===== config.mk =====
export PLATFORM = ihp-sg13g2
export DESIGN_NAME = alu_sequencer_flat
export DESIGN_NICKNAME = d
export VERILOG_FILES = /design/src/rtl/alu_pkg.sv /design/src/rtl/alu_sequencer_if.sv /design/src/rtl/alu_sequencer_op_decode.sv /design/src/rtl/alu_sequencer.sv /design/src/flat_wrapper.sv
export SDC_FILE = /design/constraint.sdc
export NUM_CORES = 1
export LEC_CHECK = 0
export BUFFER_PORTS_ARGS = -buffer_cell sg13g2_buf_2
export CORE_AREA = 20 20 410 413
export CTS_CLUSTER_DIAMETER = 30
export DETAILED_ROUTE_END_ITERATION = 12
export DIE_AREA = 0 0 430 433
export GPL_TIMING_DRIVEN = 1
export PLACE_DENSITY = 0.49
export RECOVER_POWER = 100
export SYNTH_ARGS = -nofsm -noshare
export SYNTH_HDL_FRONTEND = slang
export SYNTH_SLANG_ARGS = --single-unit

===== constraint.sdc =====
create_clock -name clock -period 1.29 [get_ports clock]
set_clock_uncertainty 0.15 [all_clocks]
set_input_delay 0.129 -clock clock [delete_from_list [all_inputs] [get_ports clock]]
set_output_delay 0.129 -clock clock [all_outputs]
set_load 0.005 [all_outputs]

===== src/rtl/alu_pkg.sv =====
// Shared types and constants for the ALU sequencer: opcodes, ALU select codes,
// flag bit positions and FSM state encoding.
package alu_pkg;

    localparam int unsigned DATA_W = 64;
    localparam int unsigned OP_W   = 4;
    localparam int unsigned SEL_W  = 5;
    localparam int unsigned FLAG_W = 4;
    localparam int unsigned CNT_W  = 6;

    typedef enum logic [OP_W-1:0] {
        OP_ADD = 4'd0,
        OP_SUB = 4'd1,
        OP_AND = 4'd2,
        OP_OR  = 4'd3,
        OP_XOR = 4'd4,
        OP_LSL = 4'd5,
        OP_LSR = 4'd6,
        OP_ADC = 4'd7,
        OP_SBC = 4'd8,
        OP_MUL = 4'd9
    } op_e;

    localparam logic [SEL_W-1:0] SEL_ZERO = 5'b00000;
    localparam logic [SEL_W-1:0] SEL_ADD  = 5'b10000;
    localparam logic [SEL_W-1:0] SEL_SUB  = 5'b10010;
    localparam logic [SEL_W-1:0] SEL_AND  = 5'b01000;
    localparam logic [SEL_W-1:0] SEL_OR   = 5'b00100;
    localparam logic [SEL_W-1:0] SEL_XOR  = 5'b01100;
    localparam logic [SEL_W-1:0] SEL_LSL  = 5'b11000;
    localparam logic [SEL_W-1:0] SEL_LSR  = 5'b10100;

    // Status/flag bit positions, packed as {N,V,C,Z}.
    localparam int unsigned FLAG_Z = 0;
    localparam int unsigned FLAG_C = 1;
    localparam int unsigned FLAG_V = 2;
    localparam int unsigned FLAG_N = 3;

    localparam logic [CNT_W-1:0] MUL_LAST = 6'd63;

    typedef enum logic [1:0] {
        CIN_ZERO,
        CIN_ONE,
        CIN_FLAG
    } cin_src_e;

    typedef enum logic [1:0] {
        S_IDLE,
        S_EXEC,
        S_MUL,
        S_DONE
    } state_e;

    // Multiply only reports N and Z; carry and overflow are defined as clear.
    function automatic logic [FLAG_W-1:0] mul_status(input logic [DATA_W-1:0] r);
        logic [FLAG_W-1:0] s;
        s         = '0;
        s[FLAG_Z] = (r == '0);
        s[FLAG_N] = r[DATA_W-1];
        return s;
    endfunction

endpackage


===== src/rtl/alu_sequencer_if.sv =====
// Command and result handshake bundle of the ALU sequencer.
interface alu_sequencer_if;
    import alu_pkg::*;

    logic              cmd_valid;
    logic              cmd_ready;
    logic [OP_W-1:0]   cmd_op;
    logic [DATA_W-1:0] cmd_a;
    logic [DATA_W-1:0] cmd_b;
    logic              res_valid;
    logic              res_ready;
    logic [DATA_W-1:0] res_data;
    logic [FLAG_W-1:0] res_status;
    logic              res_err;

    modport master (
        output cmd_valid, cmd_op, cmd_a, cmd_b, res_ready,
        input  cmd_ready, res_valid, res_data, res_status, res_err
    );

    modport slave (
        input  cmd_valid, cmd_op, cmd_a, cmd_b, res_ready,
        output cmd_ready, res_valid, res_data, res_status, res_err
    );

endinterface


===== src/rtl/alu_sequencer_op_decode.sv =====
// Combinational opcode decoder: ALU select code, carry-in source, legality and
// whether the op runs on the multi-cycle multiply path.
module alu_op_decode
    import alu_pkg::*;
#(
    parameter bit MUL_EN = 1'b1
) (
    input  logic [OP_W-1:0]  cmd_op,
    output logic [SEL_W-1:0] sel,
    output cin_src_e         cin_src,
    output logic             legal,
    output logic             is_mul
);

    always_comb begin
        sel     = SEL_ZERO;
        cin_src = CIN_ZERO;
        legal   = 1'b1;
        is_mul  = 1'b0;
        case (cmd_op)
            OP_ADD: sel = SEL_ADD;
            OP_SUB: begin
                sel     = SEL_SUB;
                cin_src = CIN_ONE;
            end
            OP_AND: sel = SEL_AND;
            OP_OR:  sel = SEL_OR;
            OP_XOR: sel = SEL_XOR;
            OP_LSL: sel = SEL_LSL;
            OP_LSR: sel = SEL_LSR;
            OP_ADC: begin
                sel     = SEL_ADD;
                cin_src = CIN_FLAG;
            end
            OP_SBC: begin
                sel     = SEL_SUB;
                cin_src = CIN_FLAG;
            end
            OP_MUL: begin
                if (MUL_EN) begin
                    sel    = SEL_ADD;
                    is_mul = 1'b1;
                end else begin
                    legal  = 1'b0;
                end
            end
            default: legal = 1'b0;
        endcase
    end

endmodule


===== src/rtl/alu_sequencer.sv =====
// Sequences single-cycle ops and a 64-step shift-add multiply through an
// external ALU, holding each result until the consumer takes it.
module alu_sequencer
    import alu_pkg::*;
#(
    parameter bit MUL_EN = 1'b1
) (
    input  logic               clock,
    input  logic               reset,
    alu_sequencer_if.slave     bus,
    output logic [DATA_W-1:0]  alu_a,
    output logic [DATA_W-1:0]  alu_b,
    output logic               alu_cin,
    output logic [SEL_W-1:0]   alu_sel,
    input  logic [DATA_W-1:0]  alu_out,
    input  logic [FLAG_W-1:0]  alu_status,
    output logic [FLAG_W-1:0]  flags
);

    state_e            state_q, state_d;
    logic [DATA_W-1:0] a_q, a_d;
    logic [DATA_W-1:0] b_q, b_d;
    logic [SEL_W-1:0]  sel_q, sel_d;
    cin_src_e          cin_src_q, cin_src_d;
    logic              legal_q, legal_d;
    logic [DATA_W-1:0] acc_q, acc_d;
    logic [DATA_W-1:0] mcand_q, mcand_d;
    logic [DATA_W-1:0] mplier_q, mplier_d;
    logic [CNT_W-1:0]  cnt_q, cnt_d;
    logic [DATA_W-1:0] res_data_q, res_data_d;
    logic [FLAG_W-1:0] res_status_q, res_status_d;
    logic              res_err_q, res_err_d;
    logic [FLAG_W-1:0] flags_q, flags_d;

    logic [SEL_W-1:0]  dec_sel;
    cin_src_e          dec_cin_src;
    logic              dec_legal;
    logic              dec_is_mul;
    logic              accept;

    alu_op_decode #(
        .MUL_EN (MUL_EN)
    ) u_decode (
        .cmd_op  (bus.cmd_op),
        .sel     (dec_sel),
        .cin_src (dec_cin_src),
        .legal   (dec_legal),
        .is_mul  (dec_is_mul)
    );

    assign accept = bus.cmd_valid && (state_q == S_IDLE);

    always_ff @(posedge clock) begin
        if (reset) begin
            state_q      <= S_IDLE;
            a_q          <= '0;
            b_q          <= '0;
            sel_q        <= SEL_ZERO;
            cin_src_q    <= CIN_ZERO;
            legal_q      <= 1'b0;
            acc_q        <= '0;
            mcand_q      <= '0;
            mplier_q     <= '0;
            cnt_q        <= '0;
            res_data_q   <= '0;
            res_status_q <= '0;
            res_err_q    <= 1'b0;
            flags_q      <= '0;
        end else begin
            state_q      <= state_d;
            a_q          <= a_d;
            b_q          <= b_d;
            sel_q        <= sel_d;
            cin_src_q    <= cin_src_d;
            legal_q      <= legal_d;
            acc_q        <= acc_d;
            mcand_q      <= mcand_d;
            mplier_q     <= mplier_d;
            cnt_q        <= cnt_d;
            res_data_q   <= res_data_d;
            res_status_q <= res_status_d;
            res_err_q    <= res_err_d;
            flags_q      <= flags_d;
        end
    end

    always_comb begin
        state_d = state_q;
        case (state_q)
            S_IDLE: if (accept) state_d = dec_is_mul ? S_MUL : S_EXEC;
            S_EXEC: state_d = S_DONE;
            S_MUL:  if (cnt_q == MUL_LAST) state_d = S_DONE;
            S_DONE: if (bus.res_ready) state_d = S_IDLE;
            default: state_d = S_IDLE;
        endcase
    end

    // The op is stored in decoded form; the multiplier state is seeded at accept.
    always_comb begin
        a_d          = a_q;
        b_d          = b_q;
        sel_d        = sel_q;
        cin_src_d    = cin_src_q;
        legal_d      = legal_q;
        acc_d        = acc_q;
        mcand_d      = mcand_q;
        mplier_d     = mplier_q;
        cnt_d        = cnt_q;
        res_data_d   = res_data_q;
        res_status_d = res_status_q;
        res_err_d    = res_err_q;
        flags_d      = flags_q;
        case (state_q)
            S_IDLE: begin
                if (accept) begin
                    a_d       = bus.cmd_a;
                    b_d       = bus.cmd_b;
                    sel_d     = dec_sel;
                    cin_src_d = dec_cin_src;
                    legal_d   = dec_legal;
                    acc_d     = '0;
                    mcand_d   = bus.cmd_a;
                    mplier_d  = bus.cmd_b;
                    cnt_d     = '0;
                end
            end
            S_EXEC: begin
                if (legal_q) begin
                    res_data_d   = alu_out;
                    res_status_d = alu_status;
                    res_err_d    = 1'b0;
                    flags_d      = alu_status;
                end else begin
                    res_data_d   = '0;
                    res_status_d = '0;
                    res_err_d    = 1'b1;
                end
            end
            S_MUL: begin
                acc_d    = mplier_q[0] ? alu_out : acc_q;
                mcand_d  = mcand_q << 1;
                mplier_d = mplier_q >> 1;
                cnt_d    = cnt_q + 1'b1;
                if (cnt_q == MUL_LAST) begin
                    res_data_d   = acc_d;
                    res_status_d = mul_status(acc_d);
                    res_err_d    = 1'b0;
                    flags_d      = mul_status(acc_d);
                end
            end
            default: ;
        endcase
    end

    always_comb begin
        alu_a   = '0;
        alu_b   = '0;
        alu_cin = 1'b0;
        alu_sel = SEL_ZERO;
        case (state_q)
            S_EXEC: begin
                alu_a = a_q;
                alu_b = b_q;
                if (legal_q) begin
                    alu_sel = sel_q;
                    case (cin_src_q)
                        CIN_ONE:  alu_cin = 1'b1;
                        CIN_FLAG: alu_cin = flags_q[FLAG_C];
                        default:  alu_cin = 1'b0;
                    endcase
                end
            end
            S_MUL: begin
                alu_a   = acc_q;
                alu_b   = mcand_q;
                alu_sel = SEL_ADD;
            end
            default: ;
        endcase
    end

    assign bus.cmd_ready  = (state_q == S_IDLE);
    assign bus.res_valid  = (state_q == S_DONE);
    assign bus.res_data   = res_data_q;
    assign bus.res_status = res_status_q;
    assign bus.res_err    = res_err_q;
    assign flags          = flags_q;

endmodule


===== src/flat_wrapper.sv =====
// flat-port wrapper written by rule: the top's interface ports become plain ports
module alu_sequencer_flat import alu_pkg::*;
#(
    parameter bit MUL_EN = 1'b1
)
  (clock, reset, alu_a, alu_b, alu_cin, alu_sel, alu_out, alu_status, flags, bus_cmd_valid, bus_cmd_op, bus_cmd_a, bus_cmd_b, bus_res_ready, bus_cmd_ready, bus_res_valid, bus_res_data, bus_res_status, bus_res_err);
  alu_sequencer_if bus_i ();
  input  logic clock;
  input  logic reset;
  output logic [DATA_W-1:0] alu_a;
  output logic [DATA_W-1:0] alu_b;
  output logic alu_cin;
  output logic [SEL_W-1:0] alu_sel;
  input  logic [DATA_W-1:0] alu_out;
  input  logic [FLAG_W-1:0] alu_status;
  output logic [FLAG_W-1:0] flags;
  input wire logic [$bits(bus_i.cmd_valid)-1:0] bus_cmd_valid;
  input wire logic [$bits(bus_i.cmd_op)-1:0] bus_cmd_op;
  input wire logic [$bits(bus_i.cmd_a)-1:0] bus_cmd_a;
  input wire logic [$bits(bus_i.cmd_b)-1:0] bus_cmd_b;
  input wire logic [$bits(bus_i.res_ready)-1:0] bus_res_ready;
  output wire logic [$bits(bus_i.cmd_ready)-1:0] bus_cmd_ready;
  output wire logic [$bits(bus_i.res_valid)-1:0] bus_res_valid;
  output wire logic [$bits(bus_i.res_data)-1:0] bus_res_data;
  output wire logic [$bits(bus_i.res_status)-1:0] bus_res_status;
  output wire logic [$bits(bus_i.res_err)-1:0] bus_res_err;
  assign bus_i.cmd_valid = bus_cmd_valid;
  assign bus_i.cmd_op = bus_cmd_op;
  assign bus_i.cmd_a = bus_cmd_a;
  assign bus_i.cmd_b = bus_cmd_b;
  assign bus_i.res_ready = bus_res_ready;
  assign bus_cmd_ready = bus_i.cmd_ready;
  assign bus_res_valid = bus_i.res_valid;
  assign bus_res_data = bus_i.res_data;
  assign bus_res_status = bus_i.res_status;
  assign bus_res_err = bus_i.res_err;
  alu_sequencer #(.MUL_EN(MUL_EN)) u_core (.clock(clock), .reset(reset), .bus(bus_i), .alu_a(alu_a), .alu_b(alu_b), .alu_cin(alu_cin), .alu_sel(alu_sel), .alu_out(alu_out), .alu_status(alu_status), .flags(flags));
endmodule

# Word level (Yosys, flattened, before mapping)
# Index checks and enable logic that the tools add are counted.
# W data, S select, Z words.
op_classes:
  n_eq_ne: 19
  n_div: 0
  n_mul: 0
  n_reduce_logical: 15
  n_bitwise: 0
  shifts: 0
  magnitude_cmp: 0
  mux: 36
  n_addsub: 1
op_table:
  columns: ["op", "n"]
  rows:
  - ["$pmux W64 S2", 6]
  - ["$mux W64", 6]
  - ["$logic_not A64 Y1", 1]
  - ["$pmux W5 S7", 1]
  - ["$eq A4 B3 Y1 const B", 4]
  - ["$pmux W4 S2", 2]
  - ["$mux W4", 3]
  - ["$pmux W6 S2", 1]
  - ["$pmux W5 S2", 1]
  - ["$reduce_or A10 Y1", 1]
  - ["$eq A4 B2 Y1 const B", 2]
  - ["$eq A4 B4 Y1 const B", 2]
  - ["$mux W2", 4]
  - ["$pmux W2 S4", 1]
  - ["$add A6 B1 Y6 const B", 1]
  - ["$eq A2 B2 Y1 const B", 3]
  - ["$eq A6 B6 Y1 const B", 1]
  - ["$mux W1", 6]
  - ["$mux W6", 1]
  - ["$ne A2 B1 Y1 const B", 3]
  - ["$reduce_and A2 Y1", 3]
  - ["$reduce_and A3 Y1", 2]
  - ["$mux W5", 1]
  - ["$eq A2 B1 Y1 const B", 2]
  - ["10 further kinds", 13]
word_totals:
  in_bits: 204
  memories: 0
  latch_bits: 0
  romBits: 0
  word_cells: 85
  regBits: 409
  ram_bits: 0
  out_inout_bits: 209

# Depth between registers and ports, before layout
# Gate-level depths: netlist of the first run.
depth:
  word_depth: 5
  mapped_depth: 11
  depth_no_buf: 5

# Cells and area by module
# A second synthesis of the first run with hierarchy kept.
unflattened:
  hier_cells: 2359
  area_unflattened_um2: 37787.6
by_module_without_submodules:
  columns: ["mod", "instances", "area_per_inst_um2", "cells_each"]
  rows:
  - ["alu_sequencer", 1, 37586.2, 2337]
  - ["alu_op_decode", 1, 201.4, 22]

# Worst setup path before layout of the first run
# No wires, ideal clock.
synth_timing:
  path_type: "reg-to-reg"
  from: "reg u_core.cnt_q[0]"
  to: "reg u_core.res_data_q[37] (netlist: u_core.bus.res_data[37])"
  path_slack_ns: -0.116
  setup_time_ns: 0.128
  synth_period_minus_slack_ns: 1.406
  path_buffers: 6
  t_required_ns: 1.012
  t_arrival_ns: 1.128
  stages_incl_launch_ff: 12
  path_cell_list: "dfrbpq_1 -> buf_8 -> and4_1 -> buf_2 -> nand3_1 -> buf_4 -> and2_2 -> buf_8 -> buf_16 -> buf_16 -> or2_1 -> a21oi_2"
synth_via:
  elab_chain_len: 3
synth_lines:
  columns: ["element", "line", "rtl"]
  rows:
  - ["start: declaration", "alu_sequencer.sv:29", "logic [CNT_W-1:0] cnt_q, cnt_d;"]
  - ["start signal: assignment", "alu_sequencer.sv:79", "cnt_q <= cnt_d;"]
  - ["$eq A6 B6 Y1", "alu_sequencer.sv:144", "if (cnt_q == MUL_LAST) begin"]
  - ["$ne A2 B1 Y1 (no source line)", null, null]
  - ["$reduce_and A2 Y1 (no source line)", null, null]
  - ["end signal: assignment", "alu_sequencer.sv:80", "res_data_q <= res_data_d;"]
  - ["end: declaration", "alu_sequencer.sv:30", "logic [DATA_W-1:0] res_data_q, res_data_d;"]
# Every way passes these cells.
# A chain may end at the register's enable or synchronous reset.

# Final worst setup path of the first run
layout_timing:
  from: "reg u_core.state_q[1]"
  to: "out alu_sel[4]"
layout_via:
  elab_chain_len: 2
layout_lines:
  columns: ["element", "line", "rtl"]
  rows:
  - ["start: declaration", "alu_sequencer.sv:20", "state_e state_q, state_d;"]
  - ["start signal: assignment", "alu_sequencer.sv:70", "state_q <= state_d;"]
  - ["$eq A2 B2 Y1 or $eq A2 B1 Y1 (tied branches)", "alu_sequencer.sv:160", "case (state_q)"]
  - ["$pmux W5 S2 (*)", "alu_sequencer.sv:160", null]
  - ["end: declaration", "flat_wrapper.sv:13", "output logic [SEL_W-1:0] alu_sel;"]
# Mark *: on every way between the ends. The rest lies on a longest branch, timed or not.

==> results of run 1 <==
[synth_stat cells (63+ instances only)]
| library cell | count |
|---|---|
| inv_1 | 136 |
| or2_1 | 66 |
| buf_2 | 72 |
| dfrbpq_1 | 408 |
| buf_1 | 121 |
| a21oi_1 | 180 |
| mux2_1 | 63 |
| nor3_1 | 134 |
| a22oi_1 | 263 |
| nand2_1 | 333 |
| nor2_1 | 271 |
[how the worst max path moves through the flow]
stage	startpoint	end	slack, ns
floorplan	u_core.state_q[1]	u_core.bus.res_data[37]	-0.07
global placement	u_core.state_q[0]	u_core.bus.res_data[13]	-0.22
detailed placement	u_core.state_q[1]	u_core.acc_q[15]	-0.26
CTS	u_core.state_q[1]	alu_b[9]	-0.46
global route	u_core.state_q[1]	alu_sel[4]	-0.53
finish	u_core.state_q[1]	alu_sel[4]	-0.39
[layout by cell type (no fill, tap or decap), drive strengths merged, types with 29 or more instances in the layout]
cell	n
nand2	333
nor2	273
nor3	134
nor4	29
dfrbpq	408
a21oi	210
nor2b	63
buf	1208
tiehi	408
or2	66
mux2	63
inv	227
dlygate4sd3	204
a22oi	263
a221oi	62
[critical path: cells and delay by family (launching register included)]
family	cells	cell delay [ns]
flops	1	0.19
compound gates	1	0.11
buf+inv	6	0.50
simple gates	2	0.19
[registers in the layout, summed over array words and instances (netlist names)]
signal and count:
u_core.mplier_q 64, u_core.b_q 64, u_core.sel_q 4, u_core.legal_q 1
u_core.mcand_q 64, u_core.bus.res_err 1, u_core.flags 4, u_core.state_q 2
u_core.acc_q 64, u_core.cnt_q 6, u_core.bus.res_status 4, u_core.a_q 64
u_core.cin_src_q 2, u_core.bus.res_data 64
[layout make-up]
type	count	area, um2	area share
clock buffer	216	9650	0.148
sequential	408	20000	0.308
timing repair buffer	1196	16000	0.247
multi-input combinational	1568	15000	0.231
clock inverter	91	546	0.00840
inverter	136	771	0.0119
tie	409	2970	0.0457
[stage by stage]
stage	hold slack (ns)	std cells	power [mW]	setup TNS, ns	cell area, um2
CTS	0.0541	4011	56.2	-79.71	64400
floorplan	0.0654	2746	20.9	-2.06	40700
finish	0.137	4024	56.2	-93.33	65000
global route	0.0621	4024	57.8	-146.73	65000
detailed placement	0.133	3482	23.4	-52.17	48900
global placement	0.132	3480	23.4	-49.41	48900
[logic make-up after synthesis]
| group | Yosys count | synth area share |
|---|---|---|
| compound gates | 554 | 0.159 |
| xor+xnor | 5 | 0.00192 |
| buf+inv | 361 | 0.0779 |
| flops | 408 | 0.529 |
| mux | 63 | 0.0303 |
| other cells | 2 | 0.000384 |
| simple gates | 946 | 0.201 |
[routing by layer]
layer / vias up / track usage
Metal4: 2 / 0.00106
Metal5: - / 0
Metal1: 11343 / -
Metal2: 9754 / 0.208
Metal3: 332 / 0.145
[timing repair]
| item | 4_1_cts | 5_1_grt |
|---|---|---|
| setup endpoints to repair | 501 | 541 |
| hold buffers | 204 | 0 |
| pin swaps | 148 | 41 |
| resized for setup | 203 | 74 |
| endpoints found under the hold margin | 399 | 0 |
| setup buffers | 19 | 63 |
[where the power goes]
group / total, mW / switching [mW] / internal (mW)
Clock: 31.7 / 7.58 / 24.1
Sequential: 18.6 / 0.356 / 18.3
Combinational: 5.94 / 2.73 / 3.21
==> impl_metrics.tcl, run 1 <==
set metrics [dict create \
    rsz0062_at_grt "true" \
    p_leak_nw 6030 \
    setup_ws_ns -0.386 \
    hold-path-endpoint "u_core.b_q[37]" \
    drt-total-wl_um 128000 \
    max_stage_delay_ns 0.19 \
    min_from "bus_cmd_b[37]" \
    crit_path_end_kind "output pin" \
    tritoncts "built" \
    clkSinkCount 408 \
    hold_viol 0 \
    die_area_um2 186000 \
    max_cap_viol_count 0 \
    first_global_vias 22710 \
    cts_root_buffer "buf_16" \
    start_kind "register" \
    rrSetupSlack_ns -0.35 \
    io_buffers 411 \
    synth_warnings 1 \
    diodes 0 \
    violations "max-fanout violations, negative setup slack" \
    grt_overflow 0 \
    ys.flop_type "dfrbpq_1" \
    final-setup-viol-count 538 \
    num_tap_cells 0 \
    htree_levels 5 \
    metal3RoutedLength_um 58100 \
    hp-class "in2reg" \
    synth_area_um2 37800 \
    period_minus_slack_ns 1.68 \
    status "finished, violations left" \
    dr.pass1.iters 5 \
    crit_path_frequent_cell "buf_8" \
    top_layer "Metal5" \
    dpl_worst_slack_ns -0.257 \
    netlist_instances 2339 \
    place.gp.congestion 0.513 \
    die_w_um 430 \
    power.density_nw_per_um2 865 \
    max_freq_mhz 597 \
    wl_metal4_um 2630 \
    utilization 0.428 \
    ys_seq_area_frac 0.529 \
    drt_iter0_drc 1165 \
    die_h_um 433 \
    antenna_found_initial 1 \
    worst_pin_slew_ns 0.305 \
    pin_count 413 \
    clock_path_buffers 4 \
    cts_buffers 204 \
    finalMaxSlewViolations 0 \
    yosys.cell_types.count 35 \
    crit_required_ns 1.01 \
    ys_seq_elements 408 \
    grt_use_total 0.0871 \
    coreArea_um2 152000 \
    synth_top_area_frac 0.529 \
    drv_fanout 1 \
    avgViaCountPerCell 5.33 \
    grt_start_max_net_pins 17 \
    num_rows 103 \
    cp_max_fo 7 \
    hold_depth 4 \
    metal2_length_um 66800 \
    fin_crit_sh 1.30 \
    syn_avg_cell_area_um2 16.2 \
    vdd.ir_drop.worst_mv 48.6 \
    crit_arrival_ns 1.40 \
    synth.area.top_cells "dfrbpq_1, a22oi_1, nand2_1, nor2_1, a21oi_1" \
    crit_chain "buf_2, buf_8, buf_8, nand2b_2, buf_8, nor2_2, buf_8, a21o_1, buf_2" \
    cp_slowest_cell "dfrbpq_2" \
    nFillCells 9219 \
    grt_first_pass_wirelength_um 182000 \
    r2r-start "u_core.state_q[1]" \
    vias 21431 \
    synth_area_leader_cell "dfrbpq_1" \
    critPathKind "reg2out" \
    drive_gt1_frac 0.246 \
    slew_headroom 0.878 \
    drc 0 \
    wl_per_cell_um 31.7 \
    insertion_delay_ns 0.40 \
    start_util 0.249 \
    clk_pin_slew_ns 0.02 \
    r2r_cells 11 \
    ant_nets 0 \
    syn2layout_area_growth_pct 72.0 \
    nets 4127 \
    hpwl_um 103000 \
    r2r_end "u_core.bus.res_data[13]" \
]
(Power assumes the default switching activity.)
==> inputs of run 2 (changes only) <==
CAP_MARGIN = 20   (was default)
PLACE_DENSITY = default   (was 0.49)
==> run 2 against run 1 <==
Net effect:
- the flow still finishes with violations (max-fanout violations, negative setup slack)
- via count grew 6.2%
- core utilization grew 1.1 points
- global-route usage grew 0.12 points
- die area is the same
==> impl_metrics.tcl, run 2 (synthesis results as in run 1) <==
set metrics [dict create \
    hold_viol 0 \
    vdd.ir_drop.worst_mv 16.5 \
    cp_max_fo 7 \
    mostFrequentLayoutCells "tiehi, buf_2, dfrbpq_1" \
    place.gp.congestion 0.519 \
    hpwl_um 102000 \
    setup_ws_ns -0.382 \
    critPathKind "reg2out" \
    cts_root_buffer "buf_16" \
    worst_pin_slew_ns 0.387 \
    first_global_vias 22652 \
    coreArea_um2 152000 \
    placed_area_um2 49200 \
    switching_share 0.193 \
    hp-class "in2reg" \
    grt_use_total 0.0883 \
    avgViaCountPerCell 5.60 \
    final-setup-viol-count 539 \
    clockPowerShare 0.562 \
    power_switching_mw 11.1 \
    grt_use_metal2 0.213 \
    die_h_um 433 \
    p_leak_nw 6050 \
    rsz0062_at_grt "true" \
    pin_count 413 \
    crit_arrival_ns 1.39 \
    final_common_cell "tiehi" \
    metal3RoutedLength_um 57600 \
    max_cap_viol_count 0 \
    antenna_found_initial 0 \
    comb_power_share 0.113 \
    wl_metal4_um 6990 \
    hold_depth 4 \
    insertion_delay_ns 0.41 \
    fin_cells 4061 \
    globalRoutemetal4Util 0.00545 \
    grt_first_pass_wirelength_um 184000 \
    cts_buffers 193 \
    status "finished, violations left" \
    vias 22756 \
    violations "max-fanout violations, negative setup slack" \
    r2r_cells 10 \
    nets 4148 \
    power.density_nw_per_um2 861 \
    io_buffers 411 \
    power.total_mw 57.4 \
    period_minus_slack_ns 1.67 \
    grt_overflow 0 \
    crit_required_ns 1.01 \
    utilization 0.439 \
    syn2layout_area_growth_pct 76.5 \
    internal-power_mw 46.4 \
    start_util 0.249 \
    slew_headroom 0.846 \
    metal2_length_um 68600 \
    max_freq_mhz 598 \
    drc 0 \
    num_rows 103 \
    drt_iter0_drc 1501 \
    design_area_um2 66700 \
    dpl_worst_slack_ns -0.325 \
    wl_per_cell_um 32.8 \
    tritoncts "built" \
    dr.pass1.iters 5 \
    drv_fanout 1 \
    ant_nets 0 \
    crit_path_end_kind "output pin" \
    nFillCells 8710 \
    use_metal3 0.141 \
    fin_crit_sh 1.30 \
    grt_start_max_net_pins 17 \
    clk_pin_slew_ns 0.02 \
    clock_path_buffers 4 \
    htree_levels 5 \
    die_area_um2 186000 \
    drive_gt1_frac 0.264 \
    clkSinkCount 408 \
    diodes 0 \
    p_seq_frac 0.324 \
    num_tap_cells 0 \
    drt-total-wl_um 133000 \
    grt.busiest_layer "Metal2" \
    start_kind "register" \
    place_inst 3485 \
    finalMaxSlewViolations 0 \
    die_w_um 430 \
]
[run 2: changes by cell type in the layout (fill, tap and decap cells not counted), sizes merged]
cell and delta:
inv -2, buf +39
[run 2: area by class of cell]
class                           instances  area, um2  share of cell area
Multi-Input combinational cell       1568      15200               0.228
Clock inverter                         89        581             0.00871
Timing Repair Buffer                 1228      17400               0.261
Sequential cell                       408      20000               0.300
Tie cell                              409       2970              0.0445
Clock buffer                          223       9810               0.147
Inverter                              136        751              0.0113
[run 2: worst max-delay path, stage by stage (launching register included)]
cell and delay [ns]:
dfrbpq_2 0.20, nor2b_2 0.18, buf_2 0.14, buf_8 0.10, buf_2 0.13, a22oi_1 0.11
inv_1 0.05, buf_2 0.08
[run 2: timing repair]
item	in CTS	in global routing
setup endpoints to repair	489	537
gates resized for setup	152	202
endpoints found under the hold margin	405	0
gates cloned	0	0
pin swaps	87	154
hold buffers	204	0
setup buffers	24	44
[run 2: path summary, 6_finish.rpt]
check,start,to,slack (ns)
setup reg to reg,u_core.state_q[1],u_core.bus.res_data[44],-0.22
setup / recovery,u_core.state_q[0],alu_b[61],-0.38
hold / removal,bus_cmd_b[57],u_core.b_q[57],0.13
hold reg to reg,u_core.bus.res_data[15],u_core.bus.res_data[15],0.14
[run 2: per-stage QoR]
step           hold WS (ns)  TNS (ns)
2_1_floorplan        0.0654     -2.06
3_3_place_gp          0.130    -16.04
3_5_place_dp          0.134    -33.65
4_1_cts              0.0570    -81.93
5_1_grt              0.0184   -142.84
6_report              0.133    -87.97
[run 2: layer usage]
metal,vias to the layer above,part of all wire
Metal1,11379,-
Metal2,10527,0.51
Metal3,832,0.43
Metal4,18,0.052
Metal5,-,0.00099
[run 2: power groups by stage]
stage	combinational (mW)	clock, mW	sequential [mW]
global placement	4.75	0	18.7
global route	6.98	33.1	18.7
floorplan	2.32	0	18.6
CTS	5.70	32.4	18.6
finish	6.51	32.3	18.6
detailed placement	4.80	0	18.7
==> inputs of run 3 (changes only) <==
CTS_BUF_LIST = sg13g2_buf_16   (was default)
SYNTH_HIERARCHICAL = 1   (was default)
==> run 3 against run 2 <==
Net effect:
- critical path depth rose by 2
- global-route usage barely moved
- hold slack got worse by 0.047 ns
- the run still ends with max-fanout violations, negative setup slack unresolved
- worst setup slack barely moved
- synthesized cell count rose by 0.86%
- clock power fell by 6.5%
- clock-buffer cell count fell by 22
- core utilization fell by 0.11 points
==> impl_metrics.tcl, run 3 <==
set metrics [dict create \
    status "finished, violations left" \
    violations "max-fanout violations, negative setup slack" \
    drt_iter0_drc 1633 \
    path_buf_inv 7 \
    place_inst 3500 \
    crit_path_end_kind "output pin" \
    coreArea_um2 152000 \
    fin_tns_setup_ns -94.56 \
    final_common_cell "buf_2" \
    max_freq_mhz 598 \
    clk_pin_slew_ns 0.02 \
    final-setup-viol-count 542 \
    p_leak_nw 6040 \
    htree_levels 5 \
    hp-class "in2reg" \
    synth_area_leader_cell "dfrbpq_1" \
    insertion_delay_ns 0.42 \
    fin_cells 4088 \
    critPathKind "reg2out" \
    hold_viol 0 \
    cts_root_buffer "buf_16" \
    cts_buffers 189 \
    io_buffers 412 \
    grt_use_metal2 0.214 \
    power.density_nw_per_um2 830 \
    grt_start_max_net_pins 17 \
    grt.busiest_layer "Metal2" \
    place.gp.congestion 0.521 \
    synth_warnings 5 \
    finalMaxSlewViolations 0 \
    r2r-start "u_core/state_q[1]" \
    period_minus_slack_ns 1.67 \
    clkSinkCount 409 \
    drc 0 \
    drv_fanout 1 \
    first_global_vias 22822 \
    worst_pin_slew_ns 0.277 \
    drive_gt1_frac 0.255 \
    use_metal3 0.139 \
    grt_overflow 0 \
    die_w_um 430 \
    crit_required_ns 1.01 \
    syn_avg_cell_area_um2 16.0 \
    syn2layout_area_growth_pct 76.0 \
    fin_crit_sh 1.30 \
    grt_first_pass_wirelength_um 185000 \
    num_rows 103 \
    drt-total-wl_um 131000 \
    die_h_um 433 \
    grt_use_total 0.0880 \
    hold_depth 4 \
    r2r_end "u_core/bus.res_data[26]" \
    slew_headroom 0.889 \
    globalRoutemetal4Util 0.00660 \
    max_cap_viol_count 0 \
    tritoncts "built" \
    rrSetupSlack_ns -0.30 \
    start_util 0.249 \
    netlist_instances 2359 \
    ys_seq_elements 409 \
    avgViaCountPerCell 5.56 \
    die_area_um2 186000 \
    synth_commonest_cells "dfrbpq_1, nand2_1, nor2_1, a22oi_1, a21oi_1" \
    nets 4191 \
    crit_chain "buf_8, nor2b_2, buf_8, buf_16, buf_16, buf_16, a22oi_1, inv_1, buf_2" \
    antenna_found_initial 0 \
    mostFrequentLayoutCells "buf_2, tiehi, dfrbpq_1" \
    clock_path_buffers 4 \
    crit_path_frequent_cell "buf_16" \
    cp_max_fo 7 \
    pin_count 413 \
    cp_slowest_cell "dfrbpq_2" \
    wl_per_cell_um 32.1 \
    vias 22739 \
    num_tap_cells 0 \
    cp_top_family "buffers and inverters" \
    ys_seq_area_frac 0.530 \
    hpwl_um 100000 \
    ant_nets 0 \
    hold-path-endpoint "u_core/a_q[18]" \
    setup_ws_ns -0.382 \
    r2r_cells 11 \
    rsz0062_at_grt "true" \
    vdd.ir_drop.worst_mv 16.8 \
    dr.pass1.iters 5 \
    diodes 0 \
    synth.area.top_cells "dfrbpq_1, a22oi_1, nand2_1, nor2_1, a21oi_1" \
    synth_most_common_cell "dfrbpq_1" \
    crit_arrival_ns 1.39 \
    min_from "reset" \
    start_kind "register" \
    synth_area_um2 37800 \
    synth_top_area_frac 0.530 \
    max_stage_delay_ns 0.19 \
    ys.flop_type "dfrbpq_1" \
    yosys.cell_types.count 34 \
]
## run 3: layout make-up
class	count	area, um2
multi-input combinational	1591	15300
timing repair buffer	1254	17700
sequential	409	20000
inverter	132	751
clock inverter	91	595
clock buffer	201	9120
fill	8752	85200
tie	410	2980
## run 3: cells by family after synthesis
kind of cell,count (synthesis),synth area share
other,2,0.000384
AOI/OAI and AO/OA,561,0.158
muxes,64,0.0307
buffers and inverters,357,0.0750
DFF,409,0.530
and+or+nand+nor,965,0.205
xor gates and xnor gates,1,0.000384
## run 3: worst register-to-register path, stage by stage (launching register included)
cell	delay (ns)
dfrbpq_2	0.20
nor2b_2	0.13
buf_8	0.10
buf_8	0.07
buf_8	0.06
mux2_1	0.17
buf_8	0.12
buf_16	0.10
buf_8	0.08
a22oi_1	0.14
or2_1	0.11
a21oi_1	0.05
## run 3: routing by layer
metal	wire, um	vias to the layer above
Metal1	-	11501
Metal2	67300	10407
Metal3	56700	824
Metal5	29	-
Metal4	7140	7
## run 3: worst max path at each step
stage | from | endpoint | slack, ns | cells past startpoint
global route | u_core/state_q[1] | alu_a[7] | -0.47 | 9
detailed placement | u_core/mplier_q[0] | u_core/flags[0] | -0.37 | 7
global placement | u_core/mplier_q[0] | u_core/flags[0] | -0.40 | 7
floorplan | u_core/state_q[1] | u_core/bus.res_data[52] | -0.07 | 11
finish | u_core/state_q[1] | alu_a[7] | -0.38 | 9
CTS | u_core/state_q[1] | alu_a[4] | -0.37 | 9
## run 3: what timing repair did
action                                  CTS  global route
hold buffers                            205            32
endpoints found under the setup margin  527           536
pin swaps                               167           137
setup buffers                            37            25
resized for setup                       277           151
endpoints found under the hold margin   401            36
## run 3: metrics by stage
step	util	setup WS (ns)	cell area, um2	total power, mW	hold WS [ns]
3_3_place_gp	0.322	-0.397	48900	23.2	0.133
2_1_floorplan	-	-0.0657	40800	20.8	0.0653
3_5_place_dp	0.322	-0.371	48900	23.3	0.136
5_1_grt	0.438	-0.471	66500	56.6	0.00132
4_1_cts	0.425	-0.368	64500	54.7	0.0238
6_report	0.438	-0.382	66500	55.2	0.0861
## run 3: where the power goes
part	switching, mW	internal (mW)
Combinational	2.83	3.54
Sequential	0.375	18.3
Clock	7.37	22.9
